Note: the PDK is modified. The flow below ran on IHP SG13G2 with a modified .lib file, in which the cells' delays, pin capacitances and power were randomly rescaled. The results are therefore not those of the original IHP SG13G2. The other PDK files (.lef, .gds, wire RC) are unchanged.

$ cat config.mk
export PLATFORM = ihp-sg13g2
export DESIGN_NAME = event_byte_serializer
export DESIGN_NICKNAME = d
export VERILOG_FILES = /design/src/rtl/event_byte_serializer_pkg.sv /design/src/rtl/event_byte_serializer_fifo.sv /design/src/rtl/event_byte_serializer.sv
export SDC_FILE = /design/constraint.sdc
export NUM_CORES = 1
export LEC_CHECK = 0
export ABC_AREA = 0
export BUFFER_PORTS_ARGS = -buffer_cell sg13g2_buf_2
export CAP_MARGIN = 25
export CORE_MARGIN = 24
export CORE_UTILIZATION = 59
export CTS_CLUSTER_DIAMETER = 100
export DETAILED_ROUTE_END_ITERATION = 7
export GPL_ROUTABILITY_DRIVEN = 0
export LIB_FILES = /design/modified/sg13g2_stdcell_typ_1p20V_25C.lib
export PLACE_DENSITY = 0.82
export SLEW_MARGIN = 30
export SYNTH_ARGS = -nofsm -noshare
export SYNTH_HDL_FRONTEND = slang
export SYNTH_SLANG_ARGS = --single-unit
$ cat constraint.sdc
create_clock -name clk -period 0.8 [get_ports clk]
set_clock_uncertainty 0.05 [all_clocks]
set_input_delay 0.08 -clock clk [delete_from_list [all_inputs] [get_ports clk]]
set_output_delay 0.08 -clock clk [all_outputs]
set_load 0.03 [all_outputs]
$ cat src/rtl/event_byte_serializer_pkg.sv
// Shared types and sizing helpers for the event byte serializer.
// Also imported by the upstream event filter and its benches.
package event_byte_serializer_pkg;

  localparam int COORD_W_DEF = 4;
  localparam int TS_W_DEF    = 6;
  localparam int DEPTH_DEF   = 4;

  typedef enum logic {
    ST_IDLE = 1'b0,
    ST_SEND = 1'b1
  } state_e;

  function automatic int evt_w(input int cw, input int tw);
    return 2 * cw + tw + 1;
  endfunction

  function automatic int nbytes(input int ew);
    return (ew + 7) / 8;
  endfunction

endpackage

$ cat src/rtl/event_byte_serializer_fifo.sv
// Registered event FIFO; an entry written this cycle is not
// visible at rdata_o until the next cycle.
module event_byte_serializer_fifo #(
  parameter int W     = 15,
  parameter int DEPTH = 4,
  parameter int AW    = $clog2(DEPTH),
  parameter int LW    = AW + 1
) (
  input  logic          clk,
  input  logic          rst_n,
  input  logic          push_i,
  input  logic [W-1:0]  wdata_i,
  input  logic          pop_i,
  output logic [W-1:0]  rdata_o,
  output logic          full_o,
  output logic          empty_o,
  output logic [LW-1:0] level_o
);

  logic [W-1:0]  mem_q [DEPTH];
  logic [AW-1:0] wr_ptr_q, wr_ptr_d;
  logic [AW-1:0] rd_ptr_q, rd_ptr_d;
  logic [LW-1:0] cnt_q, cnt_d;
  logic          do_push;
  logic          do_pop;

  assign full_o  = (cnt_q == LW'(DEPTH));
  assign empty_o = (cnt_q == '0);
  assign level_o = cnt_q;
  assign rdata_o = mem_q[rd_ptr_q];

  assign do_push = push_i && !full_o;
  assign do_pop  = pop_i && !empty_o;

  always_comb begin
    wr_ptr_d = wr_ptr_q;
    rd_ptr_d = rd_ptr_q;
    cnt_d    = cnt_q;
    if (do_push) wr_ptr_d = wr_ptr_q + AW'(1);
    if (do_pop)  rd_ptr_d = rd_ptr_q + AW'(1);
    unique case ({do_push, do_pop})
      2'b10:   cnt_d = cnt_q + LW'(1);
      2'b01:   cnt_d = cnt_q - LW'(1);
      default: cnt_d = cnt_q;
    endcase
  end

  always_ff @(posedge clk) begin
    if (!rst_n) begin
      wr_ptr_q <= '0;
      rd_ptr_q <= '0;
      cnt_q    <= '0;
    end else begin
      wr_ptr_q <= wr_ptr_d;
      rd_ptr_q <= rd_ptr_d;
      cnt_q    <= cnt_d;
    end
  end

  always_ff @(posedge clk) begin
    if (do_push) mem_q[wr_ptr_q] <= wdata_i;
  end

endmodule

$ cat src/rtl/event_byte_serializer.sv
// Buffers (x,y,t,p) events and streams them MSB-first as bytes
// over a valid/ready port; counts events dropped on overflow.
module event_byte_serializer
  import event_byte_serializer_pkg::*;
#(
  parameter int COORD_W = COORD_W_DEF,
  parameter int TS_W    = TS_W_DEF,
  parameter int DEPTH   = DEPTH_DEF,
  parameter int LVL_W   = $clog2(DEPTH) + 1
) (
  input  logic               clk,
  input  logic               rst_n,
  input  logic               in_valid,
  input  logic [COORD_W-1:0] in_x,
  input  logic [COORD_W-1:0] in_y,
  input  logic [TS_W-1:0]    in_t,
  input  logic               in_p,
  output logic [7:0]         out_data,
  output logic               out_valid,
  input  logic               out_ready,
  output logic               out_last,
  input  logic               clr_drop,
  output logic [7:0]         drop_count,
  output logic [LVL_W-1:0]   fifo_level
);

  localparam int EVT_W = evt_w(COORD_W, TS_W);
  localparam int NB    = nbytes(EVT_W);
  localparam int SR_W  = NB * 8;
  localparam int IDX_W = (NB > 1) ? $clog2(NB) : 1;
  localparam logic [IDX_W-1:0] LAST_IDX = IDX_W'(NB - 1);

  logic [EVT_W-1:0] evt_in;
  logic [EVT_W-1:0] fifo_rdata;
  logic             fifo_full;
  logic             fifo_empty;
  logic             push;
  logic             pop;
  logic             drop;
  logic [SR_W-1:0]  rd_word;
  logic [SR_W-1:0]  sh_next;

  state_e           state_q, state_d;
  logic [SR_W-1:0]  shreg_q, shreg_d;
  logic [IDX_W-1:0] idx_q, idx_d;
  logic [7:0]       od_q, od_d;
  logic             ov_q, ov_d;
  logic             ol_q, ol_d;
  logic [7:0]       drop_q, drop_d;
  logic             load;

  assign evt_in = {in_p, in_x, in_y, in_t};
  assign push   = in_valid && !fifo_full;
  assign drop   = in_valid && fifo_full;

  event_byte_serializer_fifo #(
    .W     (EVT_W),
    .DEPTH (DEPTH)
  ) u_fifo (
    .clk     (clk),
    .rst_n   (rst_n),
    .push_i  (push),
    .wdata_i (evt_in),
    .pop_i   (pop),
    .rdata_o (fifo_rdata),
    .full_o  (fifo_full),
    .empty_o (fifo_empty),
    .level_o (fifo_level)
  );

  always_comb begin
    rd_word = '0;
    rd_word[EVT_W-1:0] = fifo_rdata;
    sh_next = shreg_q << 8;
  end

  // A load happens from IDLE or straight after the last byte
  // handshake, so consecutive events go out with no bubble.
  always_comb begin
    state_d = state_q;
    shreg_d = shreg_q;
    idx_d   = idx_q;
    od_d    = od_q;
    ov_d    = ov_q;
    ol_d    = ol_q;
    load    = 1'b0;
    pop     = 1'b0;
    unique case (state_q)
      ST_IDLE: begin
        if (!fifo_empty) load = 1'b1;
      end
      ST_SEND: begin
        if (ov_q && out_ready) begin
          if (!ol_q) begin
            idx_d   = idx_q + IDX_W'(1);
            shreg_d = sh_next;
            od_d    = sh_next[SR_W-1 -: 8];
            ol_d    = (idx_d == LAST_IDX);
          end else if (!fifo_empty) begin
            load = 1'b1;
          end else begin
            state_d = ST_IDLE;
            ov_d    = 1'b0;
            ol_d    = 1'b0;
          end
        end
      end
      default: state_d = ST_IDLE;
    endcase
    if (load) begin
      pop     = 1'b1;
      state_d = ST_SEND;
      shreg_d = rd_word;
      idx_d   = '0;
      ov_d    = 1'b1;
      od_d    = rd_word[SR_W-1 -: 8];
      ol_d    = (NB == 1);
    end
  end

  always_comb begin
    drop_d = drop_q;
    if (clr_drop) begin
      drop_d = {7'd0, drop};
    end else if (drop && drop_q != 8'hFF) begin
      drop_d = drop_q + 8'd1;
    end
  end

  always_ff @(posedge clk) begin
    if (!rst_n) begin
      state_q <= ST_IDLE;
      shreg_q <= '0;
      idx_q   <= '0;
      od_q    <= '0;
      ov_q    <= 1'b0;
      ol_q    <= 1'b0;
      drop_q  <= '0;
    end else begin
      state_q <= state_d;
      shreg_q <= shreg_d;
      idx_q   <= idx_d;
      od_q    <= od_d;
      ov_q    <= ov_d;
      ol_q    <= ol_d;
      drop_q  <= drop_d;
    end
  end

  assign out_data   = od_q;
  assign out_valid  = ov_q;
  assign out_last   = ol_q;
  assign drop_count = drop_q;

endmodule

$ cat ihp-sg13g2_excerpts/config.mk
# Excerpt of ihp-sg13g2/config.mk
# The design's config.mk overrides what is set with ?=.
export DONT_USE_CELLS += \
sg13g2_lgcp_1 \
sg13g2_sighold \
sg13g2_slgcp_1 \
sg13g2_dfrbp_2
export MIN_ROUTING_LAYER    ?= Metal2
export MAX_ROUTING_LAYER    ?= Metal5
$ cat ihp-sg13g2_excerpts/tech.lef
# Excerpt of ihp-sg13g2/lef/sg13g2_tech.lef
LAYER Metal2
  TYPE ROUTING ;
  DIRECTION VERTICAL ;
  PITCH 0.48 ;
  WIDTH 0.20 ;
END Metal2
LAYER Metal3
  TYPE ROUTING ;
  DIRECTION HORIZONTAL ;
  PITCH 0.42 ;
  WIDTH 0.20 ;
END Metal3
LAYER Metal4
  TYPE ROUTING ;
  DIRECTION VERTICAL ;
  PITCH 0.48 ;
  WIDTH 0.20 ;
END Metal4
LAYER Metal5
  TYPE ROUTING ;
  DIRECTION HORIZONTAL ;
  PITCH 0.42 ;
  WIDTH 0.20 ;
END Metal5
# Excerpt of ihp-sg13g2/lef/sg13g2_stdcell.lef
SITE CoreSite
  CLASS CORE ;
  SIZE 0.48 BY 3.78 ;
END CoreSite
$ cat ihp-sg13g2_excerpts/setRC.tcl
# Excerpt of ihp-sg13g2/setRC.tcl
# Resistance in kohm and capacitance in pF, per um of wire. Final timing uses extracted values instead.
set_layer_rc -layer Metal2 -resistance 2.53519E-03 -capacitance 1.69121E-04
set_layer_rc -layer Metal3 -resistance 1.54329E-03 -capacitance 1.82832E-04
set_layer_rc -layer Metal4 -resistance 6.31424E-04 -capacitance 1.66454E-04
set_layer_rc -layer Metal5 -resistance 6.84051E-04 -capacitance 8.57431E-05
set_wire_rc -signal -resistance 2.07259E-03 -capacitance 1.73072E-04
set_wire_rc -clock -resistance 2.48603E-03 -capacitance 1.44812E-04
$ cat ihp-sg13g2_excerpts/modified/cells.lib
/* modified .lib (not the original values) */
/* An excerpt, not the whole library; the values are the modified ones that the flow read. Cells:
   for some kinds of gate, the type with the most instances after synthesis. Some cells of the worst
   setup path after layout are included. Some of that path's arcs have their delay table, with only
   the index points near the path's slews and loads. Where several tables fit an arc's edges, the
   slowest sets its delay; tables that set no delay on this path are left out. The other tables are
   samples, cut to their first index points. Other cells, attributes and tables are omitted. */
/* /design/modified/sg13g2_stdcell_typ_1p20V_25C.lib (modified) */
library (sg13g2_stdcell_typ_1p20V_25C) {
  delay_model : table_lookup;
  capacitive_load_unit (1,pf);
  leakage_power_unit : "1pW";
  time_unit : "1ns";
  voltage_unit : "1V";
  nom_voltage : 1.2;
  power_lut_template (POWER_7x7ds1) {
    variable_1 : input_transition_time;
    variable_2 : total_output_net_capacitance;
  }
  lu_table_template (TIMING_DELAY_7x7ds1) {
    variable_1 : input_net_transition;
    variable_2 : total_output_net_capacitance;
  }
  power_lut_template (passive_POWER_7x1ds1) {
    variable_1 : input_transition_time;
  }
  cell (sg13g2_a21oi_1) {
    area : 9.072;
    cell_leakage_power : 104.174;
    pin (Y) {
      direction : "output";
      function : "!((A1*A2)+B1)";
      timing () {
        related_pin : "A1";
        timing_sense : negative_unate;
        timing_type : combinational;
        cell_rise (TIMING_DELAY_7x7ds1) {
          index_1 ("0.0186, 0.0966, 0.174");
          index_2 ("0.001, 0.0234, 0.039");
          values ( \
            "0.0286152, 0.109009, 0.163929", \
            "0.0443152, 0.128809, 0.183988", \
            "0.0529093, 0.145456, 0.201337" \
          );
        }
      }
    }
    pin (A1) {
      direction : "input";
      capacitance : 0.00352629;
    }
    pin (A2) {
      direction : "input";
      capacitance : 0.0035679;
    }
    pin (B1) {
      direction : "input";
      capacitance : 0.0033676;
    }
  }
  cell (sg13g2_and2_1) {
    area : 9.072;
    cell_leakage_power : 195.406;
    pin (X) {
      direction : "output";
      function : "(A*B)";
      timing () {
        related_pin : "A";
        timing_sense : positive_unate;
        timing_type : combinational;
        cell_rise (TIMING_DELAY_7x7ds1) {
          index_1 ("0.0186, 0.0966");
          index_2 ("0.001, 0.0234");
          values ( \
            "0.0483972, 0.0986099", \
            "0.0718957, 0.122819" \
          );
        }
      }
    }
    pin (A) {
      direction : "input";
      capacitance : 0.00251713;
    }
    pin (B) {
      direction : "input";
      capacitance : 0.00251076;
    }
  }
  cell (sg13g2_buf_1) {
    area : 7.2576;
    cell_leakage_power : 159.96;
    pin (X) {
      direction : "output";
      function : "A";
      timing () {
        related_pin : "A";
        timing_sense : positive_unate;
        timing_type : combinational;
        cell_fall (TIMING_DELAY_7x7ds1) {
          index_1 ("0.0186, 0.0966, 0.174");
          index_2 ("0.001, 0.0234, 0.039");
          values ( \
            "0.0453205, 0.0927863, 0.122786", \
            "0.0735139, 0.122237, 0.152293", \
            "0.0906621, 0.140579, 0.170729" \
          );
        }
      }
    }
    pin (A) {
      direction : "input";
      capacitance : 0.00289714;
    }
  }
  cell (sg13g2_buf_2) {
    area : 9.072;
    pin (X) {
      direction : "output";
      function : "A";
      timing () {
        related_pin : "A";
        timing_sense : positive_unate;
        timing_type : combinational;
        cell_rise (TIMING_DELAY_7x7ds1) {
          index_1 ("0.0186, 0.0966");
          index_2 ("0.001, 0.0468");
          values ( \
            "0.0482187, 0.108534", \
            "0.0804172, 0.141662" \
          );
        }
      }
    }
    pin (A) {
      direction : "input";
      capacitance : 0.00335265;
    }
  }
  cell (sg13g2_dfrbpq_1) {
    area : 48.9888;
    cell_leakage_power : 689.197;
    pin (Q) {
      direction : "output";
      function : "IQ";
      timing () {
        related_pin : "CLK";
        timing_sense : non_unate;
        timing_type : rising_edge;
        cell_rise (TIMING_DELAY_7x7ds1) {
          index_1 ("0.0186, 0.0966, 0.174");
          index_2 ("0.001, 0.0234, 0.039");
          values ( \
            "0.0828454, 0.117425, 0.140382", \
            "0.102758, 0.137642, 0.160661", \
            "0.116363, 0.151182, 0.174196" \
          );
        }
      }
    }
    pin (CLK) {
      direction : "input";
      capacitance : 0.00243732;
      internal_power () {
        rise_power (passive_POWER_7x1ds1) {
          index_1 ("0.0186, 0.0966");
          values ( \
            "0.00905838, 0.00874161" \
          );
        }
      }
    }
    pin (D) {
      direction : "input";
      capacitance : 0.00124927;
    }
    pin (RESET_B) {
      direction : "input";
      capacitance : 0.00447626;
    }
    ff (IQ,IQN) {
      clear : "RESET_B'";
      clocked_on : "CLK";
      next_state : "D";
    }
  }
  cell (sg13g2_dlygate4sd3_1) {
    area : 16.3296;
    pin (X) {
      direction : "output";
      function : "A";
      timing () {
        related_pin : "A";
        timing_sense : positive_unate;
        timing_type : combinational;
        cell_rise (TIMING_DELAY_7x7ds1) {
          index_1 ("0.0186, 0.0966, 0.174");
          index_2 ("0.001, 0.0234");
          values ( \
            "0.296744, 0.363741", \
            "0.331675, 0.398705", \
            "0.35748, 0.424438" \
          );
        }
      }
    }
    pin (A) {
      direction : "input";
      capacitance : 0.00192224;
    }
  }
  cell (sg13g2_inv_1) {
    area : 5.4432;
    cell_leakage_power : 57.9629;
    pin (Y) {
      direction : "output";
      function : "!(A)";
      timing () {
        related_pin : "A";
        timing_sense : negative_unate;
        timing_type : combinational;
        cell_rise (TIMING_DELAY_7x7ds1) {
          index_1 ("0.0186, 0.0966, 0.174");
          index_2 ("0.001, 0.0234");
          values ( \
            "0.0152179, 0.0628237", \
            "0.0294767, 0.0942605", \
            "0.0365999, 0.119162" \
          );
        }
      }
    }
    pin (A) {
      direction : "input";
      capacitance : 0.00369901;
    }
  }
  cell (sg13g2_mux2_1) {
    area : 18.144;
    cell_leakage_power : 275.9;
    pin (X) {
      direction : "output";
      function : "(!S*A0)+(S*A1)";
      timing () {
        related_pin : "S";
        timing_sense : negative_unate;
        timing_type : combinational;
        when : "(A0 * !A1)";
        cell_fall (TIMING_DELAY_7x7ds1) {
          index_1 ("0.0186, 0.0966");
          index_2 ("0.001, 0.0234");
          values ( \
            "0.0762339, 0.112576", \
            "0.0945956, 0.130898" \
          );
        }
      }
      internal_power () {
        related_pin : "S";
        rise_power (POWER_7x7ds1) {
          index_1 ("0.0186, 0.0966, 0.174");
          index_2 ("0.001, 0.0234, 0.039");
          values ( \
            "0.00671681, 0.00699845, 0.0070188", \
            "0.00664922, 0.00691658, 0.0069598", \
            "0.00662613, 0.0068411, 0.00688668" \
          );
        }
      }
    }
    pin (A0) {
      direction : "input";
      capacitance : 0.00258591;
    }
    pin (A1) {
      direction : "input";
      capacitance : 0.00268269;
    }
    pin (S) {
      direction : "input";
      capacitance : 0.00469679;
    }
  }
  cell (sg13g2_nand2_1) {
    area : 7.2576;
    cell_leakage_power : 82.0581;
    pin (Y) {
      direction : "output";
      function : "!(A*B)";
      timing () {
        related_pin : "B";
        timing_sense : negative_unate;
        timing_type : combinational;
        cell_rise (TIMING_DELAY_7x7ds1) {
          index_1 ("0.0186, 0.0966, 0.174");
          index_2 ("0.001, 0.0234, 0.039");
          values ( \
            "0.0209185, 0.0712872, 0.105493", \
            "0.0412669, 0.105444, 0.14063", \
            "0.0520909, 0.132799, 0.171788" \
          );
        }
      }
    }
    pin (A) {
      direction : "input";
      capacitance : 0.00317452;
    }
    pin (B) {
      direction : "input";
      capacitance : 0.00327593;
    }
  }
  cell (sg13g2_nand3_1) {
    area : 9.072;
    pin (Y) {
      direction : "output";
      function : "!(A*B*C)";
      timing () {
        related_pin : "C";
        timing_sense : negative_unate;
        timing_type : combinational;
        cell_fall (TIMING_DELAY_7x7ds1) {
          index_1 ("0.0186, 0.0966");
          index_2 ("0.001, 0.0234");
          values ( \
            "0.0451494, 0.152085", \
            "0.0654854, 0.176773" \
          );
        }
      }
    }
    pin (A) {
      direction : "input";
      capacitance : 0.00316775;
    }
    pin (B) {
      direction : "input";
      capacitance : 0.00331044;
    }
    pin (C) {
      direction : "input";
      capacitance : 0.00327709;
    }
  }
  cell (sg13g2_nor2_1) {
    area : 7.2576;
    cell_leakage_power : 107.801;
    pin (Y) {
      direction : "output";
      function : "!(A+B)";
      timing () {
        related_pin : "A";
        timing_sense : negative_unate;
        timing_type : combinational;
        cell_rise (TIMING_DELAY_7x7ds1) {
          index_1 ("0.0186, 0.0966, 0.174");
          index_2 ("0.001, 0.0234");
          values ( \
            "0.020974, 0.0864585", \
            "0.0328053, 0.10202", \
            "0.039234, 0.115598" \
          );
        }
      }
      internal_power () {
        related_pin : "B";
        rise_power (POWER_7x7ds1) {
          index_1 ("0.0186, 0.0966, 0.174");
          index_2 ("0.001, 0.0234, 0.039");
          values ( \
            "0.00193233, 0.00229375, 0.00229592", \
            "0.00186016, 0.00207464, 0.00210536", \
            "0.00199346, 0.0020555, 0.00207197" \
          );
        }
      }
    }
    pin (A) {
      direction : "input";
      capacitance : 0.00352719;
    }
    pin (B) {
      direction : "input";
      capacitance : 0.00338611;
    }
  }
  cell (sg13g2_o21ai_1) {
    area : 9.072;
    cell_leakage_power : 178.562;
    pin (Y) {
      direction : "output";
      function : "!((A1+A2)*B1)";
      timing () {
        related_pin : "A1";
        timing_sense : negative_unate;
        timing_type : combinational;
        cell_rise (TIMING_DELAY_7x7ds1) {
          index_1 ("0.0186, 0.0966");
          index_2 ("0.001, 0.0234, 0.039");
          values ( \
            "0.043447, 0.145358, 0.21514", \
            "0.0619764, 0.166421, 0.236387" \
          );
        }
      }
    }
    pin (A1) {
      direction : "input";
      capacitance : 0.0032704;
    }
    pin (A2) {
      direction : "input";
      capacitance : 0.00324038;
    }
    pin (B1) {
      direction : "input";
      capacitance : 0.00311334;
    }
  }
  cell (sg13g2_or3_1) {
    area : 12.7008;
    cell_leakage_power : 108.511;
    pin (X) {
      direction : "output";
      function : "(A+B+C)";
      timing () {
        related_pin : "A";
        timing_sense : positive_unate;
        timing_type : combinational;
        cell_rise (TIMING_DELAY_7x7ds1) {
          index_1 ("0.0186, 0.0966");
          index_2 ("0.001, 0.0234, 0.039");
          values ( \
            "0.0367971, 0.0753523, 0.100267", \
            "0.0601019, 0.0988819, 0.123774" \
          );
        }
      }
    }
    pin (A) {
      direction : "input";
      capacitance : 0.00316496;
    }
    pin (B) {
      direction : "input";
      capacitance : 0.00308371;
    }
    pin (C) {
      direction : "input";
      capacitance : 0.00293176;
    }
  }
  cell (sg13g2_tiehi) {
    area : 7.2576;
    cell_leakage_power : 81.2925;
    pin (L_HI) {
      direction : "output";
      function : "1";
    }
  }
  cell (sg13g2_xnor2_1) {
    area : 14.5152;
    cell_leakage_power : 284.36;
    pin (Y) {
      direction : "output";
      function : "!(A^B)";
      timing () {
        related_pin : "A";
        timing_sense : non_unate;
        timing_type : combinational;
        cell_rise (TIMING_DELAY_7x7ds1) {
          index_1 ("0.0186, 0.0966");
          index_2 ("0.001, 0.0234, 0.039");
          values ( \
            "0.0266541, 0.0913434, 0.13541", \
            "0.0401495, 0.107106, 0.151351" \
          );
        }
      }
    }
    pin (A) {
      direction : "input";
      capacitance : 0.00697102;
    }
    pin (B) {
      direction : "input";
      capacitance : 0.0063095;
    }
  }
}
# results with the modified .lib
=== Cells and area after synthesis, for the excerpt's cell types ===
{| class="wikitable"
|+ Instances and area
! library cell !! number !! total area (sq um)
|-
| dfrbpq_1 || 97 || 4751.9
|-
| mux2_1 || 64 || 1161.2
|-
| nor2_1 || 27 || 196.0
|-
| o21ai_1 || 21 || 190.5
|-
| nand2_1 || 17 || 123.4
|-
| inv_1 || 16 || 87.1
|-
| a21oi_1 || 10 || 90.7
|-
| nand3_1 || 6 || 54.4
|-
| buf_1 || 6 || 43.5
|-
| and2_1 || 5 || 45.4
|-
| xnor2_1 || 3 || 43.5
|-
| buf_2 || 3 || 27.2
|-
| or3_1 || 2 || 25.4
|-
| tiehi || 1 || 7.3
|-
| other types (21) || 74 || 1317.1
|-
| all cells || 352 || 8164.7
|}

=== Worst setup path after layout, arc by arc ===
With extracted wires. A load is pins plus wire; the timer also models wire resistance, so a delay can differ from the table's value at that load.

* Path type: input to register
* Arrival at the input port: 0.0800 ns

{| class="wikitable"
|+ Arcs
! library cell !! arc !! transitions !! wire delay to the input (ns) !! slew at the input (ns) !! load capacitance (pF) !! arc delay (ns)
|-
| dlygate4sd3_1 || A->X || rise->rise || 0.0001 || 0.0001 || 0.0046 || 0.2992
|-
| buf_2 || A->X || rise->rise || 0.0000 || 0.0345 || 0.0149 || 0.0730
|-
| nand3_1 || C->Y || rise->fall || 0.0001 || 0.0352 || 0.0159 || 0.1213
|-
| buf_1 || A->X || fall->fall || 0.0002 || 0.1206 || 0.0314 || 0.1430
|-
| nand2_1 || B->Y || fall->rise || 0.0002 || 0.0888 || 0.0224 || 0.0992
|-
| mux2_1 || S->X || rise->fall || 0.0002 || 0.0878 || 0.0042 || 0.0977
|-
| o21ai_1 || A1->Y || fall->rise || 0.0000 || 0.0210 || 0.0032 || 0.0541
|}

* Data arrival time: 0.9684 ns
* Data required time: 0.9986 ns
* Slack: 0.0302 ns

# results with the modified .lib
==> flow_summary_export.csv <==
group,metric,value,unit
yosys,yosysMostFrequentCell,"dfrbpq_1",
floorplan,rows,30,
route,wl,13600,microns
power,switching_share,19.7,%
run_status,violations,"fanout limit",
floorplan,dieArea,27400,sq um
yosys,ys_types,35,
power,pwr-share-clk,28.1,%
route,drt_iter0_drc,145,
global_routing,grt_max_degree,17,
place,hpwl,10300,microns
yosys,synth_simple_gate_area_share,10.7,%
yosys,synthFlopType,"dfrbpq_1",
timing,setup_ws,0.0302,ns
floorplan,core_area,13300,sq um
place,portBuffers,40,
layout,post-route-util,75.9,%
timing,final-setup-viol-count,0,
power,peakVddDrop,25500,uV
route,drc_errors,0,
cts,clockRootBuffer,"buf_4",
power,p_leak,372,nW
power,internal_power,9.79,mW
worst_setup_path,worstRegToRegCells,6,
timing,hold_slack,0.104,ns
yosys,netlist_area,8160,sq um
route,viasPerCell,5.56,
floorplan,start_util,61.2,%
cts,ctsHtreeMaxLevel,4,
power,pwr-share-comb,13.7,%
layout,stdcell_count,551,
global_routing,grt_pass1_wl,21600,microns
cts,cts-buffers-inserted,17,
global_routing,grt_use_total,6.78,%
job,maxCapViolCount,0,
yosys,synthMuxAreaShare,21.2,%
worst_setup_path,crit_type,"input pin to flop",
run_status,outcome,"complete, but fails checks",
power,power.switching,2.40,mW
timing,maxSlewHeadroom,92.1,%
cts,clockBufferDepth,2,
floorplan,num_io_pins,41,
layout,diodes,0,
place,place_area,9290,sq um
power,p_per_area,1200,nW/um^2
timing,drv_fanout,1,
cts,clkSinkCount,97,
yosys,synthTopCellsByCount,"dfrbpq_1 (97), mux2_1 (64), nor2_1 (27)",
worst_setup_path,rr_startpoint,"u_fifo.level_o[1]$_SDFFE_PN0P_",
timing,max_slew.worst_pin.slew,0.197,ns
yosys,syn_inst,352,
cts,cts_tree,"built",
place,place_inst,499,
worst_setup_path,cp-start-kind,"input pin",
layout,drive_above_1_share,14.9,%
cts,clock_latency,0.31,ns
worst_setup_path,endpoint,"u_fifo.level_o[0]$_SDFFE_PN0P_",
yosys,ys_ff_latch,97,
timing,min_period,0.770,ns
layout,nets,558,
cts,path_clk_slew,0.03,ns
route,drt_pass1_iterations,4,
timing,final-hold-violation-count,0,
worst_setup_path,crit_path_max_fanout,7,
power,p_seq_share,58.2,%
yosys,netlist.area_leader.share,58.2,%
yosys,avgSynthCellArea,23.2,sq um
floorplan,tapCellCount,0,
layout,syn2layout_area_growth,24.0,%
worst_setup_path,worstSetupEndpointType,"flop",
timing,period_share,96.2,%
yosys,synth_compound_area_share,5.00,%
worst_setup_path,crit_start,"out_ready",
global_routing,overflow,0,
timing,rsz0062_at_grt,"true",
route,drtAntennaViolNets,0,
worst_setup_path,critPathRequiredTime,1.00,ns
worst_setup_path,arrival,0.97,ns
route,vias,3063,
place,place_ws,0.0160,ns
layout,final_cell_area,10100,sq um
worst_setup_path,r2r_slack,0.04,ns
timing,slew_violations,0,
global_routing,grt_pass1_vias,3189,
yosys,synth_xor_area_share,0.711,%
min_path,hold_class,"flop to flop",
yosys,synth-seq-area-share,58.2,%
worst_setup_path,reg2reg_to,"u_fifo.mem_q[2][7]$_DFFE_PP_",
floorplan,die_width,166,microns
global_routing,antenna_found_initial,0,
route,wl_per_cell,24.7,microns
yosys,yosysTopAreaCell,"dfrbpq_1",
yosys,ys_warn_count,1,
floorplan,die_h,166,microns
yosys,synth_comb_area_leader,"multiplexers",
yosys,netlist_top_cells_area,"dfrbpq_1 (58%), mux2_1 (14%), mux4_1 (7.0%)",
timing,fmax,1300,MHz
## cells by family after synthesis
group,count (synthesis)
simple gates,95
mux,79
other cells,1
buf+inv,35
flops,97
xor+xnor,4
compound gates,41
## flip-flops by register name, summed over array words and instances (netlist names), named ones only
register and cells:
u_fifo.mem_q 60, out_data 8, state_q 1, drop_count 8, out_valid 1, out_last 1, u_fifo.level_o 3, u_fifo.rd_ptr_q 2
idx_q 1, shreg_q 8, u_fifo.wr_ptr_q 2
## cell usage in the layout (no fill, tap or decap), drive strengths merged, types with 4 or more instances in the layout
cell         Yosys  routed
a21o             4       4
a21oi           10      10
and2             5       5
and4             4       4
buf             18     102
dfrbpq          97      97
dlygate4sd3      0      19
inv             17      17
mux2            64      64
mux4            15      15
nand2           18      18
nand3            6       6
nor2            27      27
nor2b            5       5
nor3            14      14
o21ai           21      21
tiehi            1      97
## cell type report
class	count	area, sq um
fillers	530	3210
multi-input cells	219	3070
tie cells	97	704
clock buffers	32	501
inverters	17	94.3
repair buffers	89	1000
flip-flops and latches	97	4750
## worst max-delay path, cell delays in order
cell and delay, ns:
dlygate4sd3_1 0.30, buf_2 0.07, nand3_1 0.12, buf_1 0.14, nand2_1 0.10, mux2_1 0.10, o21ai_1 0.05
## worst min path at each step
| stage | depth (start not counted) | to | slack [ns] | start |
|---|---|---|---|---|
| 6_report | 2 | out_data[1]$_SDFFE_PN0P_ | 0.10 | out_data[1]$_SDFFE_PN0P_ |
| 5_1_grt | 2 | out_data[1]$_SDFFE_PN0P_ | 0.11 | out_data[1]$_SDFFE_PN0P_ |
| 4_1_cts | 2 | out_data[2]$_SDFFE_PN0P_ | 0.10 | out_data[2]$_SDFFE_PN0P_ |
| 3_5_place_dp | 2 | out_data[2]$_SDFFE_PN0P_ | 0.1 | out_data[2]$_SDFFE_PN0P_ |
| 3_3_place_gp | 2 | out_data[2]$_SDFFE_PN0P_ | 0.1 | out_data[2]$_SDFFE_PN0P_ |
| 2_1_floorplan | 2 | out_data[7]$_SDFFE_PP0P_ | 0.09 | rst_n |
## repair_timing
action                                  in CTS  in global routing
gates resized for setup                      2                  3
pin swaps                                    0                  0
endpoints found under the hold margin       79                  0
cloned                                       0                  0
setup buffers                                0                  1
hold buffers                                19                  0
endpoints found under the setup margin       1                 16
## power groups by stage
stage	sequential [mW]	combinational, mW	clock [mW]
2_1_floorplan	7.04	1.13	0
3_3_place_gp	7.11	1.50	0
3_5_place_dp	7.16	1.57	0
4_1_cts	7.11	1.66	3.46
5_1_grt	7.19	1.83	3.66
6_report	7.10	1.66	3.43
## layer usage
metal	wire, microns	GRT usage, %	up-vias
Metal5	0	0	-
Metal4	248	0	0
Metal3	5530	10.1	55
Metal2	7860	17.8	1368
Metal1	-	-	1640
## metrics by stage
step,power (mW),setup TNS (ns)
6_report,12.2,0
5_1_grt,12.7,-0.0331
4_1_cts,12.2,0
3_5_place_dp,8.73,0
3_3_place_gp,8.61,0
2_1_floorplan,8.17,0
Power figures use the tool's default switching activity.
